[src/rtl/alu_share_arbiter_if.sv]
// Per-requester handshake bundle for alu_share_arbiter: request channel in, response channel out.
// master = requester side, slave = arbiter side.
interface alu_share_arbiter_if #(
  parameter int DW = 32,
  parameter int CW = 4
);
  logic          req_valid;
  logic          req_ready;
  logic [DW-1:0] req_a;
  logic [DW-1:0] req_b;
  logic [CW-1:0] req_ctl;
  logic          rsp_valid;
  logic          rsp_ready;
  logic [DW-1:0] rsp_data;
  logic          rsp_zero;
  logic          rsp_ovf;

  modport master (
    output req_valid, req_a, req_b, req_ctl, rsp_ready,
    input  req_ready, rsp_valid, rsp_data, rsp_zero, rsp_ovf
  );

  modport slave (
    input  req_valid, req_a, req_b, req_ctl, rsp_ready,
    output req_ready, rsp_valid, rsp_data, rsp_zero, rsp_ovf
  );
endinterface

[src/rtl/alu_share_arbiter.sv]
// Shares one combinational ALU between two requesters; one grant per cycle,
// result captured into a one-entry response buffer per port.
module alu_share_arbiter #(
  parameter int DW    = 32,
  parameter int CW    = 4,
  parameter int RR_EN = 1
) (
  input  logic              clk,
  input  logic              rst,
  alu_share_arbiter_if.slave p0,
  alu_share_arbiter_if.slave p1,
  output logic [DW-1:0]     alu_da,
  output logic [DW-1:0]     alu_db,
  output logic [CW-1:0]     alu_ctl,
  input  logic [DW-1:0]     alu_dc,
  input  logic              alu_zero,
  input  logic              alu_ovf,
  output logic              busy
);

  typedef enum logic {PORT0 = 1'b0, PORT1 = 1'b1} port_e;

  port_e         last_grant;
  logic [1:0]    req_valid;
  logic [1:0]    rsp_ready;
  logic [1:0]    eligible;
  logic [1:0]    grant;
  logic [DW-1:0] req_a   [2];
  logic [DW-1:0] req_b   [2];
  logic [CW-1:0] req_ctl [2];

  logic [1:0]    rsp_valid_q;
  logic [1:0]    rsp_zero_q;
  logic [1:0]    rsp_ovf_q;
  logic [DW-1:0] rsp_data_q [2];

  assign req_valid  = {p1.req_valid, p0.req_valid};
  assign rsp_ready  = {p1.rsp_ready, p0.rsp_ready};
  assign req_a[0]   = p0.req_a;
  assign req_a[1]   = p1.req_a;
  assign req_b[0]   = p0.req_b;
  assign req_b[1]   = p1.req_b;
  assign req_ctl[0] = p0.req_ctl;
  assign req_ctl[1] = p1.req_ctl;

  // A full buffer still accepts when it is being popped in the same cycle.
  assign eligible = req_valid & (~rsp_valid_q | rsp_ready);

  always_comb begin
    grant = '0;
    if (!rst) begin
      case (eligible)
        2'b01:   grant = 2'b01;
        2'b10:   grant = 2'b10;
        2'b11:   grant = ((RR_EN != 0) && (last_grant == PORT0)) ? 2'b10 : 2'b01;
        default: grant = '0;
      endcase
    end
  end

  always_comb begin
    alu_da  = '0;
    alu_db  = '0;
    alu_ctl = '0;
    for (int unsigned i = 0; i < 2; i++) begin
      if (grant[i]) begin
        alu_da  = req_a[i];
        alu_db  = req_b[i];
        alu_ctl = req_ctl[i];
      end
    end
  end

  always_ff @(posedge clk) begin
    if (rst) begin
      rsp_valid_q <= '0;
      rsp_zero_q  <= '0;
      rsp_ovf_q   <= '0;
      for (int unsigned i = 0; i < 2; i++) rsp_data_q[i] <= '0;
      last_grant  <= PORT1;
    end else begin
      for (int unsigned i = 0; i < 2; i++) begin
        // Grant wins over pop so a same-cycle pop+grant refills the buffer.
        if (grant[i]) begin
          rsp_valid_q[i] <= 1'b1;
          rsp_data_q[i]  <= alu_dc;
          rsp_zero_q[i]  <= alu_zero;
          rsp_ovf_q[i]   <= alu_ovf;
        end else if (rsp_ready[i]) begin
          rsp_valid_q[i] <= 1'b0;
        end
      end
      if (grant[1])      last_grant <= PORT1;
      else if (grant[0]) last_grant <= PORT0;
    end
  end

  assign p0.req_ready = grant[0];
  assign p1.req_ready = grant[1];
  assign p0.rsp_valid = rsp_valid_q[0];
  assign p1.rsp_valid = rsp_valid_q[1];
  assign p0.rsp_data  = rsp_data_q[0];
  assign p1.rsp_data  = rsp_data_q[1];
  assign p0.rsp_zero  = rsp_zero_q[0];
  assign p1.rsp_zero  = rsp_zero_q[1];
  assign p0.rsp_ovf   = rsp_ovf_q[0];
  assign p1.rsp_ovf   = rsp_ovf_q[1];
  assign busy         = |rsp_valid_q;

endmodule

[src/flat_wrapper.sv]
// flat-port wrapper written by rule: the top's interface ports become plain ports
module alu_share_arbiter_flat 
#(
  parameter int DW    = 32,
  parameter int CW    = 4,
  parameter int RR_EN = 1
)
  (clk, rst, alu_da, alu_db, alu_ctl, alu_dc, alu_zero, alu_ovf, busy, p0_req_valid, p0_req_a, p0_req_b, p0_req_ctl, p0_rsp_ready, p0_req_ready, p0_rsp_valid, p0_rsp_data, p0_rsp_zero, p0_rsp_ovf, p1_req_valid, p1_req_a, p1_req_b, p1_req_ctl, p1_rsp_ready, p1_req_ready, p1_rsp_valid, p1_rsp_data, p1_rsp_zero, p1_rsp_ovf);
  alu_share_arbiter_if #(.DW(DW), .CW(CW)) p0_i ();
  alu_share_arbiter_if #(.DW(DW), .CW(CW)) p1_i ();
  input  logic clk;
  input  logic rst;
  output logic [DW-1:0] alu_da;
  output logic [DW-1:0] alu_db;
  output logic [CW-1:0] alu_ctl;
  input  logic [DW-1:0] alu_dc;
  input  logic alu_zero;
  input  logic alu_ovf;
  output logic busy;
  input wire logic [$bits(p0_i.req_valid)-1:0] p0_req_valid;
  input wire logic [$bits(p0_i.req_a)-1:0] p0_req_a;
  input wire logic [$bits(p0_i.req_b)-1:0] p0_req_b;
  input wire logic [$bits(p0_i.req_ctl)-1:0] p0_req_ctl;
  input wire logic [$bits(p0_i.rsp_ready)-1:0] p0_rsp_ready;
  output wire logic [$bits(p0_i.req_ready)-1:0] p0_req_ready;
  output wire logic [$bits(p0_i.rsp_valid)-1:0] p0_rsp_valid;
  output wire logic [$bits(p0_i.rsp_data)-1:0] p0_rsp_data;
  output wire logic [$bits(p0_i.rsp_zero)-1:0] p0_rsp_zero;
  output wire logic [$bits(p0_i.rsp_ovf)-1:0] p0_rsp_ovf;
  input wire logic [$bits(p1_i.req_valid)-1:0] p1_req_valid;
  input wire logic [$bits(p1_i.req_a)-1:0] p1_req_a;
  input wire logic [$bits(p1_i.req_b)-1:0] p1_req_b;
  input wire logic [$bits(p1_i.req_ctl)-1:0] p1_req_ctl;
  input wire logic [$bits(p1_i.rsp_ready)-1:0] p1_rsp_ready;
  output wire logic [$bits(p1_i.req_ready)-1:0] p1_req_ready;
  output wire logic [$bits(p1_i.rsp_valid)-1:0] p1_rsp_valid;
  output wire logic [$bits(p1_i.rsp_data)-1:0] p1_rsp_data;
  output wire logic [$bits(p1_i.rsp_zero)-1:0] p1_rsp_zero;
  output wire logic [$bits(p1_i.rsp_ovf)-1:0] p1_rsp_ovf;
  assign p0_i.req_valid = p0_req_valid;
  assign p0_i.req_a = p0_req_a;
  assign p0_i.req_b = p0_req_b;
  assign p0_i.req_ctl = p0_req_ctl;
  assign p0_i.rsp_ready = p0_rsp_ready;
  assign p0_req_ready = p0_i.req_ready;
  assign p0_rsp_valid = p0_i.rsp_valid;
  assign p0_rsp_data = p0_i.rsp_data;
  assign p0_rsp_zero = p0_i.rsp_zero;
  assign p0_rsp_ovf = p0_i.rsp_ovf;
  assign p1_i.req_valid = p1_req_valid;
  assign p1_i.req_a = p1_req_a;
  assign p1_i.req_b = p1_req_b;
  assign p1_i.req_ctl = p1_req_ctl;
  assign p1_i.rsp_ready = p1_rsp_ready;
  assign p1_req_ready = p1_i.req_ready;
  assign p1_rsp_valid = p1_i.rsp_valid;
  assign p1_rsp_data = p1_i.rsp_data;
  assign p1_rsp_zero = p1_i.rsp_zero;
  assign p1_rsp_ovf = p1_i.rsp_ovf;
  alu_share_arbiter #(.DW(DW), .CW(CW), .RR_EN(RR_EN)) u_core (.clk(clk), .rst(rst), .p0(p0_i), .p1(p1_i), .alu_da(alu_da), .alu_db(alu_db), .alu_ctl(alu_ctl), .alu_dc(alu_dc), .alu_zero(alu_zero), .alu_ovf(alu_ovf), .busy(busy));
endmodule
[config.mk]
export PLATFORM = asap7
export DESIGN_NAME = alu_share_arbiter_flat
export DESIGN_NICKNAME = d
export VERILOG_FILES = /design/src/rtl/alu_share_arbiter_if.sv /design/src/rtl/alu_share_arbiter.sv /design/src/flat_wrapper.sv
export SDC_FILE = /design/constraint.sdc
export NUM_CORES = 1
export LEC_CHECK = 0
export BUFFER_PORTS_ARGS = -buffer_cell BUFx2_ASAP7_75t_R
export CORE_ASPECT_RATIO = 0.5
export CORE_MARGIN = 1
export CORE_UTILIZATION = 42
export CORNER = TC
export CTS_CLUSTER_DIAMETER = 50
export DETAILED_ROUTE_END_ITERATION = 7
export GPL_TIMING_DRIVEN = 0
export PLACE_DENSITY = 0.83
export SLEW_MARGIN = 20
export SYNTH_ARGS = -nofsm -noshare
export SYNTH_HDL_FRONTEND = slang
export SYNTH_SLANG_ARGS = --single-unit
[constraint.sdc]
# times in ps, capacitances in fF
create_clock -name clk -period 380 [get_ports clk]
set_clock_uncertainty 15 [all_clocks]
set_input_delay 76 -clock clk [delete_from_list [all_inputs] [get_ports clk]]
set_output_delay 76 -clock clk [all_outputs]
set_load 1 [all_outputs]
==> results of run 1 <==
## report_power, final
part	internal [W]	leakage, nW	switching (W)
Clock	0.0000863	2.34	0.0000744
Combinational	0.000111	61.6	0.0000823
Sequential	0.000246	16.0	0.00000547
Total	0.000443	80.0	0.000162
## area by class of cell
class | count | area, µm²
fillers | 642 | 37.15
plain buffers | 33 | 3.630
clock inverters | 1 | 0.07290
flip-flops and latches | 71 | 20.70
multi-input cells | 220 | 24.54
clock buffers | 15 | 1.793
inverters | 72 | 3.149
repair buffers | 326 | 24.90
well taps | 56 | 1.633
## per-stage QoR
stage / cells / TNS (ps) / total power (W) / util (%)
floorplan: 395 / 0 / 0.0003548 / -
CTS: 792 / -0.07253 / 0.0005985 / 67.29
global route: 794 / -287.6 / 0.0006230 / 68.40
finish: 794 / 0 / 0.0006057 / 68.40
global placement: 767 / 0 / 0.0004384 / 64.48
detailed placement: 767 / 0 / 0.0004398 / 64.48
## state kept, by name (all words and copies together), names as in the netlist
register            cells
u_core.rsp_zero_q       2
u_core.rsp_data_q      64
u_core.rsp_valid_q      2
u_core.last_grant       1
u_core.rsp_ovf_q        2
## layout by cell type, fill, tap and decap left out, types with 2 or more instances in the layout
| cell type | synthesis | layout |
|---|---|---|
| AO21x2 | 21 | 21 |
| AO22x2 | 72 | 72 |
| OA211x2 | 2 | 3 |
| BUFx3 | 22 | 82 |
| BUFx10 | 0 | 3 |
| OA21x2 | 5 | 5 |
| AND3x1 | 64 | 64 |
| BUFx6f | 3 | 13 |
| BUFx2 | 7 | 261 |
| NOR2x2 | 1 | 2 |
| OAI21x1 | 3 | 3 |
| INVx1 | 72 | 72 |
| AO21x1 | 43 | 43 |
| BUFx4f | 2 | 6 |
| BUFx4 | 0 | 9 |
| DFFHQNx1 | 71 | 71 |
## per-layer routing
metal  up-vias  part of all wire, %  global-route usage [%]
M2        2624                   32                   26.20
M3         494                   39                   21.12
M6           0                    0                       0
M1        2052                    -                       -
M4         240                   16                   7.409
M5           0                   13                   9.842
M7           -                    0                       0
## path summary, 6_finish.rpt
check | start | end | slack (ps)
setup / recovery | u_core.rsp_valid_q[1] | alu_db[4] | 0.8
hold / removal | alu_zero | u_core.rsp_zero_q[0] | 22
setup reg to reg | u_core.rsp_valid_q[1] | u_core.rsp_data_q[0][37] | 105
hold reg to reg | u_core.rsp_ovf_q[1] | u_core.rsp_ovf_q[1] | 49
## worst reg2reg max path, stage by stage, from the launching register on
cell      delay (ps)
DFFHQNx1          60
OA211x2           40
BUFx3             25
AOI211x1          58
BUFx6f            40
AO21x2            26
## logic make-up (layout without fill, tap and decap cells)
group / count (synthesis) / in the layout / share of synthesized area (%)
AOI/OAI and AO/OA: 149 / 150 / 35.26
DFF: 71 / 71 / 40.48
and+or+nand+nor: 69 / 70 / 12.03
buffers and inverters: 106 / 447 / 12.23
## what timing repair did
action                     CTS  global route
gates resized for setup     20            71
pin swaps                    4             4
setup endpoints to repair   69            62
gates cloned                 4             1
setup buffers                6             1
==> results.tsv, run 1 <==
metric	value	unit
vias in the first global route	5170	
ANT cells	0	
Mapped Avg Cell Area	0.1295	µm²
M3 WL post-DR	749	µm
fin area	80.42	µm²
Clock Latency Late Sink	62	ps
Crit path largest cell delay	60	ps
Final nets	909	
Pwr Density	7531	nW/µm²
clk root buf	BUFx4	
Port Buffer Count	316	
Max rail drop VDD	2376	µV
M4 wire length	312	µm
WP depth	6	
chip height	9.803	µm
max cap viols	0	
CP required	289	ps
status	finished, final reports clean	
Via density	6.814	
Hold Crit Class	input pin to flip-flop	
# DRC	0	
Worst R2R Path Depth	5	
Total GRT Usage	12.91	%
CP Capture Type	output pin	
Routed Antenna Nets	0	
crit path time final	379.2	ps
Slew headroom	63.51	%
crit-path max FO	10	
initial core utilization	43.50	%
Initial DRC Count	43	
worst hold slack	21.86	ps
total CTS buffers	9	
crit path kind	flip-flop to output pin	
M2 WL	606	µm
Final Hold Vio Count	0	
Synth Cell Area	51.15	µm²
yosys warns	1	
CP Data Arrival Time	288	ps
syn_nets	571	
area share of the largest cell type after synthesis	40.48	%
Pleak	79.99	nW
row count	28	
crit path cell chain	OA211x2, OR2x6, NOR2x2, BUFx6f, AO22x2, BUFx3	
Post-synth top cells	72 x AO22x2, 72 x INVx1, 71 x DFFHQNx1, 64 x AND3x1, 43 x AO21x1	
CP top delay family	compound AO/OA/AOI/OAI gates	
top cells by area, synth	DFFHQNx1 40%, AO22x2 21%, AND3x1 11%	
CTS tree	built	
DIE AREA	172.6	µm²
slowest CP cell	DFFHQNx1	
clk buf depth	2	
Setup crit start kind	flip-flop	
CP Buf/Inv Count	2	
flop and latch count out of synthesis	71	
hold depth	2	
fin crit share	99.79	%
Post-DP HPWL	1.581	mm
Final Setup Violations	0	
Worst-Margin Slew	116.8	ps
GP Congestion	0.6033	
CTS hold repair buffers	0	
first-pass GRT wire length	2.745	mm
area grow syn2layout	57.24	%
Yosys cell types	21	
First-pass DRT Iterations	3	
final worst setup slack	0.8015	ps
fraction of layout instances using a drive strength above 1	65.18	%
htree depth	3	
Core Region	117.6	µm²
sequential element share of the synthesized area	40.48	%
final WL	1.922	mm
Routed wire per std cell	2.421	µm
area leader, netlist	DFFHQNx1	
Post-synth ARST share	0	%
# IOs	317	
RSZ-0062 raised after global routing	yes	
Mapped Cells	395	
Setup Slack @ Placement	2.957	ps
Vias	5410	
GR Overflow Total	0	
Clock Pin Slew Worst Setup and Hold Paths	21	ps
pin count of the biggest net entering global routing	12	
Highest Clock Rate	2637	MHz
Synth Flop Type	DFFHQNx1	
pins over their slew limit	0	
CTS sink cnt	71	
placed cell area	75.82	µm²
Die X	17.61	µm
Note: power is estimated with default switching activity, not from simulation.
==> run 2: changes to the inputs <==
--- a/config.mk
+++ b/config.mk
@@ -13,6 +13,7 @@
 export CTS_CLUSTER_DIAMETER = 50
 export DETAILED_ROUTE_END_ITERATION = 7
 export GPL_TIMING_DRIVEN = 0
+export MAX_ROUTING_LAYER = M5
 export PLACE_DENSITY = 0.83
 export SLEW_MARGIN = 20
 export SYNTH_ARGS = -nofsm -noshare
==> results.tsv, run 2 (synthesis gave the netlist of run 1 again) <==
metric	value	unit
Setup crit start kind	flip-flop	
First-pass DRT Iterations	4	
crit path kind	flip-flop to output pin	
CP Capture Type	output pin	
Final nets	909	
Net Sw Power	0.0001624	W
Pleak	79.99	nW
ANT cells	0	
GR Overflow Total	0	
vias in the first global route	5131	
Final Setup Violations	0	
commonest non-fill, non-tap cell in the layout	BUFx2	
max cap viols	0	
part of the power in combinational logic	32.0	%
chip height	9.803	µm
Port Buffer Count	316	
RSZ-0062 raised after global routing	yes	
crit path time final	379.7	ps
CTS hold repair buffers	0	
fin crit share	99.91	%
CTS sink cnt	71	
setup tns final	0	ps
Hold Crit Class	input pin to flip-flop	
Highest Clock Rate	2634	MHz
Via density	6.834	
first-pass GRT wire length	2.757	mm
Worst-Margin Slew	123.6	ps
switching part of the total	26.81	%
CTS tree	built	
Util after Layout	68.40	%
CP Data Arrival Time	289	ps
launch point of the worst reg-to-reg path	u_core.last_grant	
max FFs per register	64	
Pwr Density	7533	nW/µm²
initial core utilization	43.50	%
Clk network pwr share	26.5	%
FF-to-FF setup slack	101	ps
hold depth	2	
P_int	0.0004434	W
Post-DP HPWL	1.581	mm
Max rail drop VDD	2382	µV
Total GRT Usage	16.72	%
fraction of layout instances using a drive strength above 1	65.18	%
Worst Hold End	u_core.rsp_zero_q[0]	
status	finished, final reports clean	
crit-path max FO	10	
Worst R2R End	u_core.rsp_data_q[0][37]	
Routed Antenna Nets	0	
# IOs	317	
Slew headroom	61.36	%
Initial DRC Count	107	
total CTS buffers	9	
DIE AREA	172.6	µm²
sequential power share	41.5	%
Reg with most FFs	u_core.rsp_data_q	
hold_sp	alu_zero	
pin count of the biggest net entering global routing	12	
# DRC	0	
row count	28	
commonest non-fill, non-tap cells in the layout	261 x BUFx2, 82 x BUFx3, 72 x INVx1, 72 x AO22x2, 71 x DFFHQNx1	
Die X	17.61	µm
Routed wire per std cell	2.423	µm
Final Hold Vio Count	0	
Worst R2R Path Depth	5	
Vias	5426	
Clock Latency Late Sink	62	ps
clk buf depth	2	
final WL	1.924	mm
worst hold slack	22.00	ps
Tot Pwr	0.0006058	W
clk root buf	BUFx4	
Core Region	117.6	µm²
CP required	289	ps
GP Congestion	0.6663	
area grow syn2layout	57.24	%
htree depth	3	
pins over their slew limit	0	
Clock Pin Slew Worst Setup and Hold Paths	23	ps
-- run 2: layout make-up --
| class | count | area, µm² |
|---|---|---|
| fill | 642 | 37.15 |
| timing repair buffer | 326 | 24.90 |
| multi-input combinational | 220 | 24.54 |
| sequential | 71 | 20.70 |
| buffer | 33 | 3.630 |
| inverter | 72 | 3.149 |
| clock buffer | 15 | 1.793 |
| tap | 56 | 1.633 |
| clock inverter | 1 | 0.07290 |
-- run 2: per-layer routing --
metal	vias up	wire (µm)	global-route usage, %
M7	-	0	-
M6	0	0	-
M5	0	245	9.412
M4	246	301	6.581
M3	502	757	21.56
M2	2626	620	26.70
M1	2052	-	-
-- run 2: power groups by stage --
stage          Combinational (W)  Sequential [W]  Clock, W
6_report                0.000194        0.000251  0.000161
5_1_grt                 0.000202        0.000252  0.000169
4_1_cts                 0.000186        0.000251  0.000161
3_5_place_dp            0.000179        0.000261         0
3_3_place_gp            0.000178        0.000260         0
2_1_floorplan          0.0000948        0.000260         0
-- run 2: worst max-delay path by stage --
| stage | startpoint | to | slack [ps] | cells past startpoint |
|---|---|---|---|---|
| final | u_core.last_grant | alu_db[0] | 0.3 | 6 |
| after global routing | u_core.rsp_valid_q[1] | alu_ctl[2] | -9 | 6 |
| after CTS | u_core.rsp_valid_q[1] | alu_db[25] | -0.2 | 6 |
| after detailed placement | rst | alu_db[30] | 3 | 7 |
| after global placement | rst | alu_db[30] | 4 | 7 |
| after floorplan | p1_req_valid | alu_ctl[0] | 67 | 5 |
-- run 2: worst max-delay path, cell delays in order, from the launching register on --
cell,delay (ps)
DFFHQNx1,56
OA211x2,44
OR2x6,33
NOR2x2,22
BUFx6f,27
AO22x2,25
BUFx3,19
-- run 2: through the flow --
step | cell area (µm²) | setup slack, ps | instances
3_3_place_gp | 75.82 | 4.109 | 767
4_1_cts | 79.11 | -0.1588 | 792
5_1_grt | 80.42 | -8.955 | 794
2_1_floorplan | 51.15 | 67.46 | 395
6_report | 80.42 | 0.3442 | 794
3_5_place_dp | 75.82 | 2.896 | 767
-- run 2: timing repair --
| item | CTS | global route |
|---|---|---|
| gates resized for setup | 20 | 71 |
| pin swaps | 4 | 4 |
| gates cloned | 4 | 1 |
| setup buffers | 6 | 1 |
| setup endpoints to repair | 69 | 62 |
==> run 3: changes to the inputs <==
--- a/config.mk
+++ b/config.mk
@@ -8,13 +8,13 @@
 export BUFFER_PORTS_ARGS = -buffer_cell BUFx2_ASAP7_75t_R
 export CORE_ASPECT_RATIO = 0.5
 export CORE_MARGIN = 1
-export CORE_UTILIZATION = 42
+export CORE_UTILIZATION = 32
 export CORNER = TC
 export CTS_CLUSTER_DIAMETER = 50
 export DETAILED_ROUTE_END_ITERATION = 7
 export GPL_TIMING_DRIVEN = 0
 export MAX_ROUTING_LAYER = M5
-export PLACE_DENSITY = 0.83
+export PLACE_DENSITY = 0.66
 export SLEW_MARGIN = 20
 export SYNTH_ARGS = -nofsm -noshare
 export SYNTH_HDL_FRONTEND = slang
==> results.tsv, run 3 (synthesis gave the netlist of run 1 again) <==
metric	value	unit
status	complete, but fails checks	
failing checks	negative setup slack	
crit-path max FO	5	
Routed wire per std cell	2.482	µm
# DRC	0	
GR Overflow Total	0	
row count	32	
max FFs per register	64	
initial core utilization	33.22	%
hold_sp	alu_zero	
DIE AREA	217.5	µm²
sequential power share	40.0	%
CTS tree	built	
Slew headroom	62.04	%
Total GRT Usage	14.26	%
GP Congestion	0.6310	
Worst-Margin Slew	121.5	ps
total CTS buffers	9	
chip height	10.94	µm
clk buf depth	2	
Vias	5482	
Post-Place Cells	775	
Reg with most FFs	u_core.rsp_data_q	
Clk network pwr share	28.3	%
max cap viols	0	
Clock Latency Late Sink	62	ps
Tot Pwr	0.0006281	W
CTS sink cnt	71	
fin crit share	100.0	%
Hold Crit Class	input pin to flip-flop	
CP Data Arrival Time	289	ps
Final Setup Violations	1	
pin count of the biggest net entering global routing	12	
Via density	6.710	
Die X	19.88	µm
crit path kind	flip-flop to output pin	
CTS hold repair buffers	0	
part of the power in combinational logic	31.7	%
Port Buffer Count	316	
Routed Antenna Nets	0	
vias in the first global route	5211	
switching part of the total	26.22	%
RSZ-0062 raised after global routing	yes	
setup tns final	-0.1598	ps
Final Hold Vio Count	0	
Pwr Density	7608	nW/µm²
CP required	289	ps
ANT cells	0	
M3 WL post-DR	829	µm
worst hold slack	20.32	ps
fraction of layout instances using a drive strength above 1	66.00	%
clk root buf	BUFx4	
Post-DP HPWL	1.617	mm
Highest Clock Rate	2630	MHz
M2 WL	714	µm
area grow syn2layout	61.40	%
Net Sw Power	0.0001647	W
Pleak	83.01	nW
Setup Slack @ Placement	6.480	ps
final worst setup slack	-0.1598	ps
Max rail drop VDD	2508	µV
Clock Pin Slew Worst Setup and Hold Paths	21	ps
Final nets	924	
post-route insts no fill	817	
final WL	2.028	mm
Setup crit start kind	flip-flop	
crit path time final	380.2	ps
First-pass DRT Iterations	3	
M4 wire length	259	µm
commonest non-fill, non-tap cell in the layout	BUFx2	
htree depth	3	
Initial DRC Count	85	
CP Capture Type	output pin	
P_int	0.0004633	W
Core Region	154.0	µm²
launch point of the worst reg-to-reg path	u_core.rsp_valid_q[0]	
pins over their slew limit	0	
first-pass GRT wire length	2.947	mm
# IOs	317	
commonest non-fill, non-tap cells in the layout	271 x BUFx2, 80 x BUFx3, 72 x AO22x2, 71 x INVx1, 71 x DFFHQNx1	
Worst Setup SP	u_core.rsp_valid_q[0]	
Fillers	911	
-- run 3: cell types whose count changed in the layout (fill, tap and decap cells not counted), sizes merged --
cell	delta
OA211	+1
INV	-1
NOR2	+1
BUF	+14
-- run 3: cell type report --
cell class	count	area (µm²)	area share, %
flip-flops and latches	71	20.70	25.08
inverters	72	3.164	3.833
plain buffers	33	3.776	4.574
repair buffers	339	26.16	31.68
clock buffers	16	2.085	2.526
well taps	64	1.866	2.261
multi-input cells	222	24.80	30.04
-- run 3: path summary, 6_finish.rpt --
check	end	slack, ps	cells after the start
setup / recovery	alu_da[17]	-0.2	6
setup reg to reg	u_core.rsp_ovf_q[1]	92	6
hold reg to reg	u_core.rsp_zero_q[0]	49	2
hold / removal	u_core.rsp_zero_q[0]	20	2
-- run 3: critical path: stages, from the launching register on --
cell and delay, ps:
DFFHQNx1 58, OAI21x1 31, OR2x6 38, NOR2x2 20
BUFx3 30, AO22x2 27, BUFx2 20
-- run 3: stage by stage --
| stage | util, % | instance area (µm²) |
|---|---|---|
| 5_1_grt | 53.62 | 82.55 |
| 3_3_place_gp | 49.39 | 76.05 |
| 4_1_cts | 52.97 | 81.56 |
| 6_report | 53.62 | 82.55 |
| 2_1_floorplan | - | 51.15 |
| 3_5_place_dp | 49.39 | 76.05 |
-- run 3: repair_timing --
| item | CTS | global route |
|---|---|---|
| pin swaps | 7 | 3 |
| gates cloned | 14 | 0 |
| setup buffers | 10 | 3 |
| endpoints found under the setup margin | 70 | 68 |
| resized for setup | 49 | 50 |
-- run 3: power by group through the flow --
stage / Combinational [W] / Clock (W) / Sequential [W]
3_5_place_dp: 0.000179 / 0 / 0.000261
3_3_place_gp: 0.000179 / 0 / 0.000260
5_1_grt: 0.000208 / 0.000186 / 0.000252
6_report: 0.000199 / 0.000178 / 0.000251
2_1_floorplan: 0.0000948 / 0 / 0.000260
4_1_cts: 0.000194 / 0.000180 / 0.000251
-- run 3: per-layer routing --
| metal | part of all wire [%] | global-route usage, % | vias to the layer above |
|---|---|---|---|
| M7 | 0 | - | - |
| M6 | 0 | - | 0 |
| M5 | 11 | 7.080 | 0 |
| M4 | 13 | 4.976 | 216 |
| M3 | 41 | 19.59 | 460 |
| M2 | 35 | 22.71 | 2720 |
| M1 | - | - | 2086 |
